### config.mk
export PLATFORM = ihp-sg13g2
export DESIGN_NAME = alu_exec_unit_flat
export DESIGN_NICKNAME = d
export VERILOG_FILES = /design/src/rtl/alu_exec_if.sv /design/src/rtl/alu_exec_unit.sv /design/src/flat_wrapper.sv
export SDC_FILE = /design/constraint.sdc
export NUM_CORES = 1
export LEC_CHECK = 0
export BUFFER_PORTS_ARGS = -buffer_cell sg13g2_buf_4
export CORE_ASPECT_RATIO = 1.1
export CORE_MARGIN = 20
export CORE_UTILIZATION = 43
export CTS_BUF_LIST = sg13g2_buf_16
export CTS_CLUSTER_DIAMETER = 80
export CTS_CLUSTER_SIZE = 4
export DETAILED_ROUTE_END_ITERATION = 7
export PLACE_DENSITY = 0.58
export SYNTH_ARGS = -nofsm -noshare
export SYNTH_HDL_FRONTEND = slang
export SYNTH_SLANG_ARGS = --single-unit
### constraint.sdc
create_clock -name clk -period 4.7 [get_ports clk]
set_input_delay 0.94 -clock clk [delete_from_list [all_inputs] [get_ports clk]]
set_output_delay 0.94 -clock clk [all_outputs]
set_load 0.1 [all_outputs]
### src/rtl/alu_exec_if.sv
// Valid/ready operand and result bus between ALU control, the execute stage and writeback.
interface alu_exec_if #(
  parameter int unsigned WIDTH = 16
);
  logic             in_valid;
  logic             in_ready;
  logic [3:0]       alu_control;
  logic [WIDTH-1:0] a;
  logic [WIDTH-1:0] b;
  logic             out_valid;
  logic             out_ready;
  logic [WIDTH-1:0] result;
  logic             zero;
  logic             overflow;
  logic             illegal;

  modport master (
    output in_valid, alu_control, a, b, out_ready,
    input  in_ready, out_valid, result, zero, overflow, illegal
  );

  modport slave (
    input  in_valid, alu_control, a, b, out_ready,
    output in_ready, out_valid, result, zero, overflow, illegal
  );
endinterface

### src/rtl/alu_exec_unit.sv
// Execute stage: registered ALU result with Zero/Overflow/Illegal flags and a valid/ready handshake.
// Define ALU_FAST_SHIFT_EN for a single-cycle barrel shifter; otherwise shifts iterate one bit per cycle.
module alu_exec_unit #(
  parameter int unsigned WIDTH   = 16,
  parameter int unsigned SHAMT_W = 4
) (
  input logic        clk,
  input logic        rst,
  alu_exec_if.slave  bus
);
  localparam int unsigned MSB = WIDTH - 1;

  localparam logic [3:0] OP_AND = 4'b0000;
  localparam logic [3:0] OP_SLT = 4'b0001;
  localparam logic [3:0] OP_OR  = 4'b0010;
  localparam logic [3:0] OP_XOR = 4'b0011;
  localparam logic [3:0] OP_ADD = 4'b0100;
  localparam logic [3:0] OP_SLL = 4'b0110;
  localparam logic [3:0] OP_SRA = 4'b0111;
  localparam logic [3:0] OP_SUB = 4'b1100;

  typedef enum logic [1:0] {IDLE, SHIFT, DONE} state_t;

  state_t             state, state_d;
  logic [WIDTH-1:0]   result_q, result_d;
  logic               zero_q, zero_d;
  logic               ovf_q, ovf_d;
  logic               illegal_q, illegal_d;
  logic               out_valid_q, out_valid_d;
  logic [WIDTH-1:0]   shreg, shreg_d;
  logic [SHAMT_W-1:0] cnt, cnt_d;
  logic               sra_q, sra_d;

  logic [SHAMT_W-1:0] shamt;
  logic [WIDTH-1:0]   sum, diff, shifted;
  logic [WIDTH-1:0]   alu_res;
  logic               alu_ovf, alu_ill, alu_multi, alu_sra;
  logic               accept;

  assign shamt   = bus.b[SHAMT_W-1:0];
  assign sum     = bus.a + bus.b;
  assign diff    = bus.a - bus.b;
  assign shifted = sra_q ? {shreg[MSB], shreg[MSB:1]} : {shreg[MSB-1:0], 1'b0};

  assign bus.in_ready  = (state == IDLE) || ((state == DONE) && bus.out_ready);
  assign accept        = bus.in_valid && bus.in_ready;
  assign bus.out_valid = out_valid_q;
  assign bus.result    = result_q;
  assign bus.zero      = zero_q;
  assign bus.overflow  = ovf_q;
  assign bus.illegal   = illegal_q;

  // Single-cycle datapath; alu_multi flags shifts that must go through the iterative shifter
  always_comb begin
    alu_res   = '0;
    alu_ovf   = 1'b0;
    alu_ill   = 1'b0;
    alu_multi = 1'b0;
    alu_sra   = 1'b0;
    case (bus.alu_control)
      OP_AND: alu_res = bus.a & bus.b;
      OP_SLT: alu_res = WIDTH'($signed(bus.a) < $signed(bus.b));
      OP_OR:  alu_res = bus.a | bus.b;
      OP_XOR: alu_res = bus.a ^ bus.b;
      OP_ADD: begin
        alu_res = sum;
        alu_ovf = (bus.a[MSB] == bus.b[MSB]) && (sum[MSB] != bus.a[MSB]);
      end
      OP_SUB: begin
        alu_res = diff;
        alu_ovf = (bus.a[MSB] != bus.b[MSB]) && (diff[MSB] != bus.a[MSB]);
      end
`ifdef ALU_FAST_SHIFT_EN
      OP_SLL: alu_res = bus.a << shamt;
      OP_SRA: begin
        alu_res = WIDTH'($signed(bus.a) >>> shamt);
        alu_sra = 1'b1;
      end
`else
      OP_SLL: begin
        alu_res   = bus.a;
        alu_multi = (shamt != '0);
      end
      OP_SRA: begin
        alu_res   = bus.a;
        alu_multi = (shamt != '0);
        alu_sra   = 1'b1;
      end
`endif
      default: alu_ill = 1'b1;
    endcase
  end

  // Next-state and output-register load logic
  always_comb begin
    state_d     = state;
    result_d    = result_q;
    zero_d      = zero_q;
    ovf_d       = ovf_q;
    illegal_d   = illegal_q;
    out_valid_d = out_valid_q;
    shreg_d     = shreg;
    cnt_d       = cnt;
    sra_d       = sra_q;

    case (state)
      IDLE: ;
      SHIFT: begin
        shreg_d = shifted;
        cnt_d   = cnt - SHAMT_W'(1);
        if (cnt == SHAMT_W'(1)) begin
          result_d    = shifted;
          zero_d      = (shifted == '0);
          ovf_d       = 1'b0;
          illegal_d   = 1'b0;
          out_valid_d = 1'b1;
          state_d     = DONE;
        end
      end
      DONE: begin
        if (bus.out_ready && !bus.in_valid) begin
          out_valid_d = 1'b0;
          state_d     = IDLE;
        end
      end
      default: state_d = IDLE;
    endcase

    // A new operation may be accepted from IDLE or from DONE while the result drains
    if (accept) begin
      if (alu_multi) begin
        shreg_d     = bus.a;
        cnt_d       = shamt;
        sra_d       = alu_sra;
        out_valid_d = 1'b0;
        state_d     = SHIFT;
      end else begin
        result_d    = alu_res;
        zero_d      = (alu_res == '0);
        ovf_d       = alu_ovf;
        illegal_d   = alu_ill;
        out_valid_d = 1'b1;
        state_d     = DONE;
      end
    end
  end

  always_ff @(posedge clk or posedge rst) begin
    if (rst) begin
      state       <= IDLE;
      result_q    <= '0;
      zero_q      <= 1'b0;
      ovf_q       <= 1'b0;
      illegal_q   <= 1'b0;
      out_valid_q <= 1'b0;
      shreg       <= '0;
      cnt         <= '0;
      sra_q       <= 1'b0;
    end else begin
      state       <= state_d;
      result_q    <= result_d;
      zero_q      <= zero_d;
      ovf_q       <= ovf_d;
      illegal_q   <= illegal_d;
      out_valid_q <= out_valid_d;
      shreg       <= shreg_d;
      cnt         <= cnt_d;
      sra_q       <= sra_d;
    end
  end
endmodule

### src/flat_wrapper.sv
// flat-port wrapper written by rule: the top's interface ports become plain ports
module alu_exec_unit_flat 
#(
  parameter int unsigned WIDTH   = 16,
  parameter int unsigned SHAMT_W = 4
)
  (clk, rst, bus_in_valid, bus_alu_control, bus_a, bus_b, bus_out_ready, bus_in_ready, bus_out_valid, bus_result, bus_zero, bus_overflow, bus_illegal);
  alu_exec_if #(.WIDTH(WIDTH)) bus_i ();
  input logic clk;
  input logic rst;
  input wire logic [$bits(bus_i.in_valid)-1:0] bus_in_valid;
  input wire logic [$bits(bus_i.alu_control)-1:0] bus_alu_control;
  input wire logic [$bits(bus_i.a)-1:0] bus_a;
  input wire logic [$bits(bus_i.b)-1:0] bus_b;
  input wire logic [$bits(bus_i.out_ready)-1:0] bus_out_ready;
  output wire logic [$bits(bus_i.in_ready)-1:0] bus_in_ready;
  output wire logic [$bits(bus_i.out_valid)-1:0] bus_out_valid;
  output wire logic [$bits(bus_i.result)-1:0] bus_result;
  output wire logic [$bits(bus_i.zero)-1:0] bus_zero;
  output wire logic [$bits(bus_i.overflow)-1:0] bus_overflow;
  output wire logic [$bits(bus_i.illegal)-1:0] bus_illegal;
  assign bus_i.in_valid = bus_in_valid;
  assign bus_i.alu_control = bus_alu_control;
  assign bus_i.a = bus_a;
  assign bus_i.b = bus_b;
  assign bus_i.out_ready = bus_out_ready;
  assign bus_in_ready = bus_i.in_ready;
  assign bus_out_valid = bus_i.out_valid;
  assign bus_result = bus_i.result;
  assign bus_zero = bus_i.zero;
  assign bus_overflow = bus_i.overflow;
  assign bus_illegal = bus_i.illegal;
  alu_exec_unit #(.WIDTH(WIDTH), .SHAMT_W(SHAMT_W)) u_core (.clk(clk), .rst(rst), .bus(bus_i));
endmodule
# == Yosys cells after proc, flatten, opt, wreduce, memory -nomap -nowiden ==
# Cells that the tools add are included.
# op_classes
order_cmp,1
n_reduce_logical,18
muxes,38
eq_ne,17
addsub,3
n_bitwise,3
# op_table
op,count
16-bit 2-to-1 mux,8
16-bit case mux with 7 select lines,1
16-bit zero test,2
1-bit 2-to-1 mux,19
16-bit adder,1
16-bit AND,1
16-bit < comparator,1
16-bit OR,1
16-bit subtractor,1
16-bit bitwise XOR,1
"4-bit by 3-bit equality test with 1-bit output, second input constant",3
4-bit 2-to-1 mux,3
"4-bit by 1-bit equality test with 1-bit output, second input constant",2
"4-bit by 2-bit equality test with 1-bit output, second input constant",2
2-bit 2-to-1 mux,4
8-bit OR reduction,1
2-bit case mux with 3 select lines,1
3-bit AND reduction,2
1-bit logical AND,5
"4-bit equality test, second input constant",1
4-bit zero test,1
1-bit case mux with 2 select lines,2
4-bit nonzero test,1
"4-bit by 1-bit subtractor with 4-bit output, second input constant",1
other kinds (13),15
# word_totals
regBits,43
in_bits,40
wordCells,89
out_inout_bits,21

# == Logic depth before layout (Yosys ltp) ==
# Gate-level depths: netlist of run 1.
# logic_depth
ltp_word,6
depth_mapped,15
depth_no_buf,12

# == Least setup slack after synthesis of run 1 ==
# Ideal clock, no wire load.
# synth_path
path_type,input -> register
start,input bus_out_ready
end,"register u_core.zero_q, in the netlist u_core.bus.zero"
t_arrival_ps,3015
required_ps,4571
cell_stages,13
path_buffers,1
path_slack_ps,1555
setup_ps,129
cell_sequence,nand2b_1 nor2b_1 and2_1 buf_1 nand2b_1 a21oi_1 o21ai_1 or4_1 nor4_1 nand4_1 nor4_1 nand4_1 o21ai_1
# synth_via
elab_chain_cells,4
# synth_lines
element,line_no,rtl
"start, declared",flat_wrapper.sv:15,input wire logic [$bits(bus_i.out_ready)-1:0] bus_out_ready;
1-bit logical AND,alu_exec_unit.sv:45,assign bus.in_ready = (state == IDLE) || ((state == DONE) && bus.out_ready);
1-bit logical OR,alu_exec_unit.sv:45,
net bus_in_ready,flat_wrapper.sv:16,output wire logic [$bits(bus_i.in_ready)-1:0] bus_in_ready;
1-bit logical AND,alu_exec_unit.sv:46,assign accept = bus.in_valid && bus.in_ready;
1-bit 2-to-1 mux,alu_exec_unit.sv:130,if (accept) begin
net u_core.zero_d,alu_exec_unit.sv:26,"logic zero_q, zero_d;"
"end signal, assigned",alu_exec_unit.sv:162,zero_q <= zero_d;
"end, declared",alu_exec_unit.sv:26,
# The timed path passes the listed nets, and every way through them passes these cells.
# A chain may end at the register's enable or synchronous reset.

# == Worst setup path in the final report of run 1 ==
# layout_path
start,input bus_a[2]
end,"register u_core.zero_q, in the netlist u_core.bus.zero"
# layout_via
elab_chain_cells,5
elab_cells_between_ends,10
cone_classes,add/sub: 2; order compare: 1; mux: 3; bitwise: 3; reduce/logical: 1
# layout_lines
element,line_no,rtl
"start, declared",flat_wrapper.sv:13,input wire logic [$bits(bus_i.a)-1:0] bus_a;
16-bit adder (tied with other cells),alu_exec_unit.sv:41,assign sum = bus.a + bus.b;
16-bit case mux with 7 select lines *,alu_exec_unit.sv:60,case (bus.alu_control)
16-bit zero test *,alu_exec_unit.sv:139,zero_d = (alu_res == '0);
1-bit 2-to-1 mux *,alu_exec_unit.sv:131,if (alu_multi) begin
1-bit 2-to-1 mux *,alu_exec_unit.sv:130,
net u_core.zero_d,alu_exec_unit.sv:26,
# Mark *: on every way through the listed nets, which the timed path passes. The rest lies on a longest branch.

==> results of run 1 <==
## per-layer routing
metal / vias to the layer above / share of wire [%]
Metal1: 2906 / -
Metal2: 2707 / 50
Metal3: 149 / 47
Metal4: 0 / 3.4
Metal5: - / 0
## tightest hold or removal path, cell delays in order (launching register included)
cell	delay (ns)
dfrbpq_1	0.18
nand2_1	0.04
nand2_1	0.04
## power breakdown
group / switching (µW) / total (µW) / internal, µW
Clock: 113 / 394 / 281
Combinational: 391 / 629 / 238
Sequential: 56.1 / 715 / 659
## registers in the layout, indices dropped and copies added, names as in the netlist
signal,cells
u_core.shreg,16
u_core.bus.zero,1
u_core.bus.out_valid,1
u_core.cnt,4
u_core.sra_q,1
u_core.state,2
u_core.bus.illegal,1
u_core.bus.result,16
u_core.bus.overflow,1
## cell families after synthesis
group,Yosys count,synth area share (%)
xor+xnor,25,3.864
compound gates,185,19.71
simple gates,377,36.17
mux,41,7.979
buf+inv,105,9.853
flops,43,22.43
## layout make-up
cell class	instances	area [µm²]	share of cell area (%)
clock inverter	5	27.22	0.2614
inverter	34	186.9	1.795
sequential	43	2107	20.23
clock buffer	9	408.2	3.921
timing repair buffer	122	1321	12.69
multi-input combinational	628	6361	61.10
## worst max-delay path by stage
stage	from	end	slack (ns)	depth (start not counted)
after floorplan	bus_out_ready	u_core.bus.zero	1.56	13
after global placement	bus_a[2]	u_core.bus.zero	1.25	13
after detailed placement	bus_a[2]	u_core.bus.zero	1.09	13
after CTS	bus_a[2]	u_core.bus.zero	1.28	13
after global routing	bus_a[2]	u_core.bus.zero	0.91	13
final	bus_a[2]	u_core.bus.zero	1.18	13
## cell usage in the layout, fill, tap and decap left out, drive strengths merged
master  synthesis  routed
and4            4       4
nor3           35      35
and3            4       4
nand3          31      31
o21ai          85      85
mux2           41      41
a21oi          43      43
a22oi          37      37
or3             4       4
nor4           33      33
nor2b          18      18
nand2         101     101
buf            71     131
xor2            6       6
or2             9       9
xnor2          19      19
nand2b         31      31
a221oi         13      13
nand3b          1       1
or4            12      12
dfrbpq         43      43
inv            34      39
and2           27      27
a21o            7       7
nor2           55      55
nand4          12      12
## through the flow
stage               setup WS, ns  instances
detailed placement         1.093        827
global placement           1.252        827
CTS                        1.279        841
global route              0.9050        841
floorplan                  1.555        776
finish                     1.184        841
==> impl_metrics.env, run 1 <==
export IMPL_status="complete, no violations"
export IMPL_synthCells=776
export IMPL_ant_nets=0
export IMPL_hpwl_um=19810
export IMPL_diodes=0
export IMPL_postCtsSetupRepairBufs=0
export IMPL_netlist_area_um2=9393
export IMPL_route_metal3_wl_um=11160
export IMPL_globalRoutemetal4Util_pct=0.1140
export IMPL_p_leak_uw=0.7187
export IMPL_pin_count=61
export IMPL_cts_root_buf="buf_16"
export IMPL_hold_slack_ns=0.2936
export IMPL_avgSynthCellArea_um2=12.10
export IMPL_ctsHoldBuffers=0
export IMPL_hold_end="u_core.shreg[0]"
export IMPL_path_max_fanout=8
export IMPL_cpPeakStageDelay_ns=0.46
export IMPL_synth_yosys_warnings=1
export IMPL_synth_nets=816
export IMPL_synth_common_cells="nand2_1 (100), o21ai_1 (85), nor2_1 (55)"
export IMPL_die_h_um=195.0
export IMPL_use_metal2_pct=21.95
export IMPL_routabilityCongestion=0.5382
export IMPL_hold_violations=0
export IMPL_drtPass1Iterations=4
export IMPL_nWellTaps=0
export IMPL_track_usage_pct=8.989
export IMPL_row_count=40
export IMPL_wirelength_um=23860
export IMPL_drive_gt1_share_pct=10.23
export IMPL_core_um2=21260
export IMPL_cts_made_buffers=9
export IMPL_fin_skew_ns=0.003317
export IMPL_wl_metal2_um=11890
export IMPL_die_w_um=180.9
export IMPL_fin_area_um2=10410
export IMPL_peakVddDrop_uv=4504
export IMPL_hold_path_depth=2
export IMPL_critPathLaunchType="primary input"
export IMPL_final_nets=878
export IMPL_cts_htree_levels=3
export IMPL_crit_arrival_ns=3.54
export IMPL_path_delay_family="compound AO/OA/AOI/OAI gates"
export IMPL_tritoncts="done"
export IMPL_r2r_start="u_core.state[1]"
export IMPL_antenna_found_initial=0
export IMPL_wl_metal4_um=803
export IMPL_crit_slowest_cell="a221oi_1"
export IMPL_synthTopCellsByArea="dfrbpq_1 (22%), o21ai_1 (8.2%), nand2_1 (7.7%)"
export IMPL_maxCapViolations=0
export IMPL_maxSlewHeadroom_pct=77.21
export IMPL_synth_most_common_cell="nand2_1"
export IMPL_setup_tns_ns=0
export IMPL_fin_util_pct=48.96
export IMPL_place_area_um2=9976
export IMPL_synth_top_area_share_pct=22.43
export IMPL_period_minus_slack_ns=3.516
export IMPL_drcViolationCount=0
export IMPL_rr_worst_depth=12
export IMPL_ys_seq_area_share_pct=22.43
export IMPL_first_iter_violations=321
export IMPL_grt_overflow=0
export IMPL_r2r_end="u_core.bus.zero"
export IMPL_cp_cell_sequence="buf_4, buf_1, a221oi_1, o21ai_1, o21ai_1, a221oi_1, a221oi_1, a21oi_2, nor4_1, nor4_1, nor4_2, nand4_1, o21ai_1"
export IMPL_yosys_most_used_dff="dfrbpq_1"
export IMPL_synthToLayoutAreaGrowth_pct=10.84
export IMPL_fmaxAchievable_mhz=284.4
export IMPL_crit_type="primary input to register"
export IMPL_clk_path_buf_depth=2
export IMPL_vias=5762
export IMPL_slew_violations=0
export IMPL_cts_resized=0
export IMPL_grt_max_degree=9
export IMPL_nFillCells=1365
export IMPL_use_metal3_pct=14.69
export IMPL_period_share_pct=74.81
export IMPL_vias_per_cell=6.851
export IMPL_synth_area_leader_cell="dfrbpq_1"
export IMPL_cts_clk_slew_worst_paths_ns=0.02
export IMPL_cp_end_kind="register"
export IMPL_min_path_type="register to register"
export IMPL_required_ns=4.73
export IMPL_insertion_delay_ns=0.16
export IMPL_finalSetupViolations=0
export IMPL_grt_pass1_vias=5676
export IMPL_wl_per_cell_um=28.37
export IMPL_port_buffers=60
export IMPL_drv_fanout=0
export IMPL_hp_start="u_core.shreg[0]"
export IMPL_ys_ff_latch=43
export IMPL_top_usage_layer="Metal2"
export IMPL_worst_pin_slew_ns=0.5713
export IMPL_grt_pass1_wl_um=37660
export IMPL_post_synth_num_cell_types=40
export IMPL_p_total_uw=1738
export IMPL_clock_sinks=43
export IMPL_fp_dieArea_um2=35280
export IMPL_rsz0062_at_grt="false"
export IMPL_p_per_area_nw_per_um2=166.9
export IMPL_initial_core_util_pct=44.17
export IMPL_regToRegSetupSlack_ns=2.53
export IMPL_crit_buf_inv=2
Power figures use the tool's default switching activity.
==> run 2: changes to the inputs <==
==> constraint.sdc (replaced) <==
create_clock -name clk -period 3.5 [get_ports clk]
set_input_delay 0.7 -clock clk [delete_from_list [all_inputs] [get_ports clk]]
set_output_delay 0.7 -clock clk [all_outputs]
set_load 0.1 [all_outputs]
==> run 2 against run 1 <==
  * Sequential power increased by 34%
  * Sequential share of layout area unchanged
  * Combinational power grew 34%
  * Worst setup slack got worse by 0.78 ns
  * First-iteration DRC count down 5.3%
  * Non-clock buffer count did not move
  * Critical path depth stayed put
  * Critical endpoint is now u_core.bus.overflow
  * Highest routed layer is now Metal5
==> impl_metrics.env, run 2 (same netlist as run 1, synthesis figures left out) <==
export IMPL_place_inst=827
export IMPL_vias=5849
export IMPL_p_total_uw=2330
export IMPL_vias_per_cell=6.955
export IMPL_cts_made_buffers=9
export IMPL_postCtsSetupRepairBufs=0
export IMPL_use_metal2_pct=21.19
export IMPL_critPathLaunchType="primary input"
export IMPL_p_sw_share_pct=32.09
export IMPL_first_iter_violations=304
export IMPL_row_count=40
export IMPL_die_w_um=180.9
export IMPL_final_cells=841
export IMPL_track_usage_pct=8.788
export IMPL_finalSetupViolations=0
export IMPL_cts_resized=0
export IMPL_use_metal3_pct=14.65
export IMPL_cts_root_buf="buf_16"
export IMPL_grt_pass1_vias=5560
export IMPL_insertion_delay_ns=0.16
export IMPL_p_leak_uw=0.7325
export IMPL_required_ns=3.53
export IMPL_hpwl_um=19470
export IMPL_initial_core_util_pct=44.17
export IMPL_maxSlewHeadroom_pct=82.29
export IMPL_hp_start="u_core.shreg[0]"
export IMPL_routabilityCongestion=0.5339
export IMPL_maxCapViolations=0
export IMPL_critPathMostFrequentCell="o21ai_1"
export IMPL_status="complete, no violations"
export IMPL_clk_path_buf_depth=2
export IMPL_min_path_type="register to register"
export IMPL_slew_violations=0
export IMPL_grt_overflow=0
export IMPL_p_int_uw=1582
export IMPL_cts_htree_levels=3
export IMPL_period_minus_slack_ns=3.101
export IMPL_crit_type="primary input to register"
export IMPL_setup_tns_ns=0
export IMPL_rsz0062_at_grt="false"
export IMPL_port_buffers=60
export IMPL_drtPass1Iterations=4
export IMPL_period_share_pct=88.59
export IMPL_switchingPower_uw=747.5
export IMPL_grt_pass1_wl_um=36660
export IMPL_layout_common_cells="nand2_1 (100), o21ai_1 (85), buf_1 (62), buf_4 (60), nor2_1 (55)"
export IMPL_core_um2=21260
export IMPL_cts_clk_slew_worst_paths_ns=0.02
export IMPL_cp_cell_sequence="buf_4, nand2b_2, a221oi_1, o21ai_1, o21ai_1, a221oi_1, a221oi_1, a21oi_2, nor4_1, nor4_1, o21ai_1, mux2_1, o21ai_1"
export IMPL_tritoncts="done"
export IMPL_drcViolationCount=0
export IMPL_r2r_start="u_core.state[1]"
export IMPL_pwr_share_clk_pct=22.6
export IMPL_ant_nets=0
export IMPL_cpPeakStageDelay_ns=0.42
export IMPL_fmaxAchievable_mhz=322.5
export IMPL_fin_skew_ns=0.001318
export IMPL_fp_dieArea_um2=35280
export IMPL_crit_slowest_cell="a221oi_1"
export IMPL_pwr_share_comb_pct=36.2
export IMPL_crit_arrival_ns=3.13
export IMPL_wirelength_um=23450
export IMPL_top_usage_layer="Metal2"
export IMPL_rr_worst_depth=12
export IMPL_peakVddDrop_uv=6001
export IMPL_antenna_found_initial=0
export IMPL_die_h_um=195.0
export IMPL_final_nets=878
export IMPL_p_per_area_nw_per_um2=223.8
export IMPL_pwr_share_seq_pct=41.2
export IMPL_ctsHoldBuffers=0
export IMPL_drv_fanout=0
export IMPL_cp_end_kind="register"
export IMPL_crit_start="bus_a[0]"
export IMPL_hold_slack_ns=0.2869
export IMPL_hold_violations=0
export IMPL_path_max_fanout=8
export IMPL_r2r_end="u_core.bus.zero"
export IMPL_globalRoutemetal4Util_pct=0
export IMPL_nWellTaps=0
export IMPL_final_common_cell="nand2_1"
export IMPL_hold_path_depth=2
export IMPL_clock_sinks=43
export IMPL_regToRegSetupSlack_ns=1.37
export IMPL_synthToLayoutAreaGrowth_pct=10.84
export IMPL_pin_count=61
export IMPL_fin_util_pct=48.96
export IMPL_wl_per_cell_um=27.89
export IMPL_drive_gt1_share_pct=10.23
export IMPL_hold_end="u_core.shreg[0]"
export IMPL_worst_pin_slew_ns=0.4440
export IMPL_diodes=0
export IMPL_grt_max_degree=9
-- run 2: power by group through the flow --
stage | sequential, µW | clock (µW) | combinational (µW)
floorplan | 1100 | 0 | 479
global placement | 963 | 0 | 834
detailed placement | 964 | 0 | 834
CTS | 961 | 534 | 839
global route | 973 | 549 | 908
finish | 959 | 527 | 844
-- run 2: final cells by class --
type                            instances  area, µm²
Fill cell                            1299      10850
Inverter                               34      186.9
Sequential cell                        43       2107
Timing Repair Buffer                  122       1321
Clock inverter                          5      27.22
Clock buffer                            9      408.2
Multi-Input combinational cell        628       6361
-- run 2: worst max-delay path by stage --
stage	to	slack [ns]
after global placement	u_core.bus.overflow	0.37
final	u_core.bus.overflow	0.40
after floorplan	u_core.bus.zero	0.60
after CTS	u_core.bus.overflow	0.46
after global routing	u_core.bus.zero	0.21
after detailed placement	u_core.bus.overflow	0.28
-- run 2: critical path: cells and delay by family --
family / cells / cell delay [ns]
multiplexers: 1 / 0.21
buffers and inverters: 1 / 0.07
AO/OA/AOI/OAI: 8 / 1.55
AND/OR/NAND/NOR: 3 / 0.60
-- run 2: stage by stage --
stage / cell area, µm² / setup slack (ns)
2_1_floorplan: 9393 / 0.5954
3_3_place_gp: 9976 / 0.3683
3_5_place_dp: 9976 / 0.2829
4_1_cts: 10410 / 0.4610
5_1_grt: 10410 / 0.2102
6_report: 10410 / 0.3993
-- run 2: layer usage --
metal / routed length [µm] / share of wire (%)
Metal3: 11290 / 48
Metal5: 46 / 0.20
Metal2: 11420 / 49
Metal4: 703 / 3.0
==> run 3: changes to the inputs <==
--- a/config.mk
+++ b/config.mk
@@ -9,11 +9,11 @@
 export CORE_ASPECT_RATIO = 1.1
 export CORE_MARGIN = 20
 export CORE_UTILIZATION = 43
-export CTS_BUF_LIST = sg13g2_buf_16
 export CTS_CLUSTER_DIAMETER = 80
 export CTS_CLUSTER_SIZE = 4
 export DETAILED_ROUTE_END_ITERATION = 7
 export PLACE_DENSITY = 0.58
+export SETUP_SLACK_MARGIN = 0.1
 export SYNTH_ARGS = -nofsm -noshare
 export SYNTH_HDL_FRONTEND = slang
 export SYNTH_SLANG_ARGS = --single-unit
==> run 3 against run 2 <==
  * Sequential share of layout area up 0.39 points
  * Via count about the same
  * Clock power down 40%
  * Routed wire length up 0.17%
  * Final cell count unchanged
  * Fmax up 0.39%
  * Clock-buffer cell count unchanged
  * Flip-flop and latch count unchanged
  * Clock skew up 0.0026 ns
  * Register-to-register slack about the same
  * Combinational power about the same
  * Largest power group unchanged
==> impl_metrics.env, run 3 (same netlist as run 1, synthesis figures left out) <==
export IMPL_status="complete, no violations"
export IMPL_tritoncts="done"
export IMPL_hold_violations=0
export IMPL_pin_count=61
export IMPL_clock_sinks=43
export IMPL_final_cells=841
export IMPL_grt_pass1_wl_um=36710
export IMPL_maxCapViolations=0
export IMPL_drtPass1Iterations=4
export IMPL_setup_tns_ns=0
export IMPL_die_h_um=195.0
export IMPL_wl_per_cell_um=27.93
export IMPL_finalSetupViolations=0
export IMPL_required_ns=3.55
export IMPL_insertion_delay_ns=0.17
export IMPL_slew_violations=0
export IMPL_die_w_um=180.9
export IMPL_fin_skew_ns=0.003946
export IMPL_nFillCells=1315
export IMPL_final_seq_area_um2=2107
export IMPL_p_leak_uw=0.7389
export IMPL_ant_nets=0
export IMPL_initial_core_util_pct=44.17
export IMPL_period_minus_slack_ns=3.089
export IMPL_postCtsSetupRepairBufs=0
export IMPL_crit_buf_inv=1
export IMPL_nWellTaps=0
export IMPL_routabilityCongestion=0.5339
export IMPL_cts_resized=0
export IMPL_r2r_start="u_core.state[1]"
export IMPL_cts_htree_levels=3
export IMPL_critPathLaunchType="primary input"
export IMPL_wirelength_um=23490
export IMPL_cp_end_kind="register"
export IMPL_final_common_cell="nand2_1"
export IMPL_cts_root_buf="buf_8"
export IMPL_min_path_type="register to register"
export IMPL_dp_slack_ns=0.2829
export IMPL_place_inst=827
export IMPL_cts_clk_slew_worst_paths_ns=0.03
export IMPL_hold_path_depth=2
export IMPL_critPathMostFrequentCell="o21ai_1"
export IMPL_core_um2=21260
export IMPL_hpwl_um=19470
export IMPL_diodes=0
export IMPL_hold_end="u_core.shreg[0]"
export IMPL_grt_pass1_vias=5578
export IMPL_rr_worst_depth=12
export IMPL_period_share_pct=88.25
export IMPL_drcViolationCount=0
export IMPL_fp_dieArea_um2=35280
export IMPL_path_delay_family="compound AO/OA/AOI/OAI gates"
export IMPL_vias=5847
export IMPL_grt_overflow=0
export IMPL_cp_cell_sequence="buf_4, nand2b_2, a221oi_1, o21ai_1, o21ai_1, a221oi_1, a221oi_1, a21oi_2, nor4_1, nor4_1, o21ai_1, mux2_1, o21ai_1"
export IMPL_fin_util_pct=48.04
export IMPL_path_max_fanout=8
export IMPL_cpPeakStageDelay_ns=0.42
export IMPL_rsz0062_at_grt="false"
export IMPL_p_per_area_nw_per_um2=207.3
export IMPL_crit_arrival_ns=3.14
export IMPL_drive_gt1_share_pct=10.23
export IMPL_layout_common_cells="nand2_1 (100), o21ai_1 (85), buf_1 (62), buf_4 (60), nor2_1 (55)"
export IMPL_grt_max_degree=9
export IMPL_place_area_um2=9976
export IMPL_row_count=40
export IMPL_peakVddDrop_uv=2514
export IMPL_port_buffers=60
export IMPL_antenna_found_initial=0
export IMPL_cts_made_buffers=9
export IMPL_worst_pin_slew_ns=0.4441
export IMPL_fin_area_um2=10220
export IMPL_multiInputGateArea_um2=6361
export IMPL_ctsHoldBuffers=0
export IMPL_hp_start="u_core.shreg[0]"
export IMPL_drv_fanout=0
export IMPL_track_usage_pct=8.801
export IMPL_vias_per_cell=6.952
export IMPL_crit_slowest_cell="a221oi_1"
export IMPL_fmaxAchievable_mhz=323.8
export IMPL_maxSlewHeadroom_pct=82.29
export IMPL_fin_ws_ns=0.4112
export IMPL_first_iter_violations=302
export IMPL_final_nets=878
export IMPL_regToRegSetupSlack_ns=1.36
export IMPL_crit_type="primary input to register"
export IMPL_r2r_end="u_core.bus.zero"
export IMPL_clk_path_buf_depth=2
export IMPL_synthToLayoutAreaGrowth_pct=8.751
==> run 3: changes by cell type in the layout (fill, tap and decap cells not counted) <==
| cell | delta |
|---|---|
| buf_16 | -9 |
| buf_8 | +9 |
==> run 3: per-stage QoR <==
stage	total power (µW)	hold slack, ns
final	2118	0.2893
after global routing	2218	0.3057
after CTS	2119	0.2940
after detailed placement	1798	0.2857
after global placement	1797	0.2833
after floorplan	1581	0.2657
==> run 3: worst max-delay path by stage <==
stage | cells past startpoint | slack, ns | end | from
CTS | 13 | 0.47 | u_core.bus.overflow | bus_a[0]
finish | 13 | 0.41 | u_core.bus.overflow | bus_a[0]
floorplan | 13 | 0.60 | u_core.bus.zero | bus_out_ready
global route | 13 | 0.23 | u_core.bus.overflow | bus_a[0]
global placement | 13 | 0.37 | u_core.bus.overflow | bus_a[0]
detailed placement | 13 | 0.28 | u_core.bus.overflow | bus_a[0]
==> run 3: cell type report <==
class	count	share of cell area, %
Clock buffer	9	2.078
Clock inverter	5	0.2664
Inverter	34	1.829
Multi-Input combinational cell	628	62.27
Sequential cell	43	20.62
Timing Repair Buffer	122	12.93
==> run 3: worst min-delay path: stages (launching register included) <==
cell and delay (ns):
dfrbpq_1 0.18, nand2_1 0.04, nand2_1 0.04
==> run 3: per-layer routing <==
layer / vias to the layer above / track usage (%) / routed length, µm
Metal5: - / 0 / 0
Metal4: 0 / 0 / 607
Metal3: 143 / 14.78 / 11410
Metal2: 2808 / 21.09 / 11470
Metal1: 2896 / - / -
==> run 3: where the power goes <==
part,switching [µW],internal (µW)
clock,123,193
combinational,523,320
sequential,74.6,883
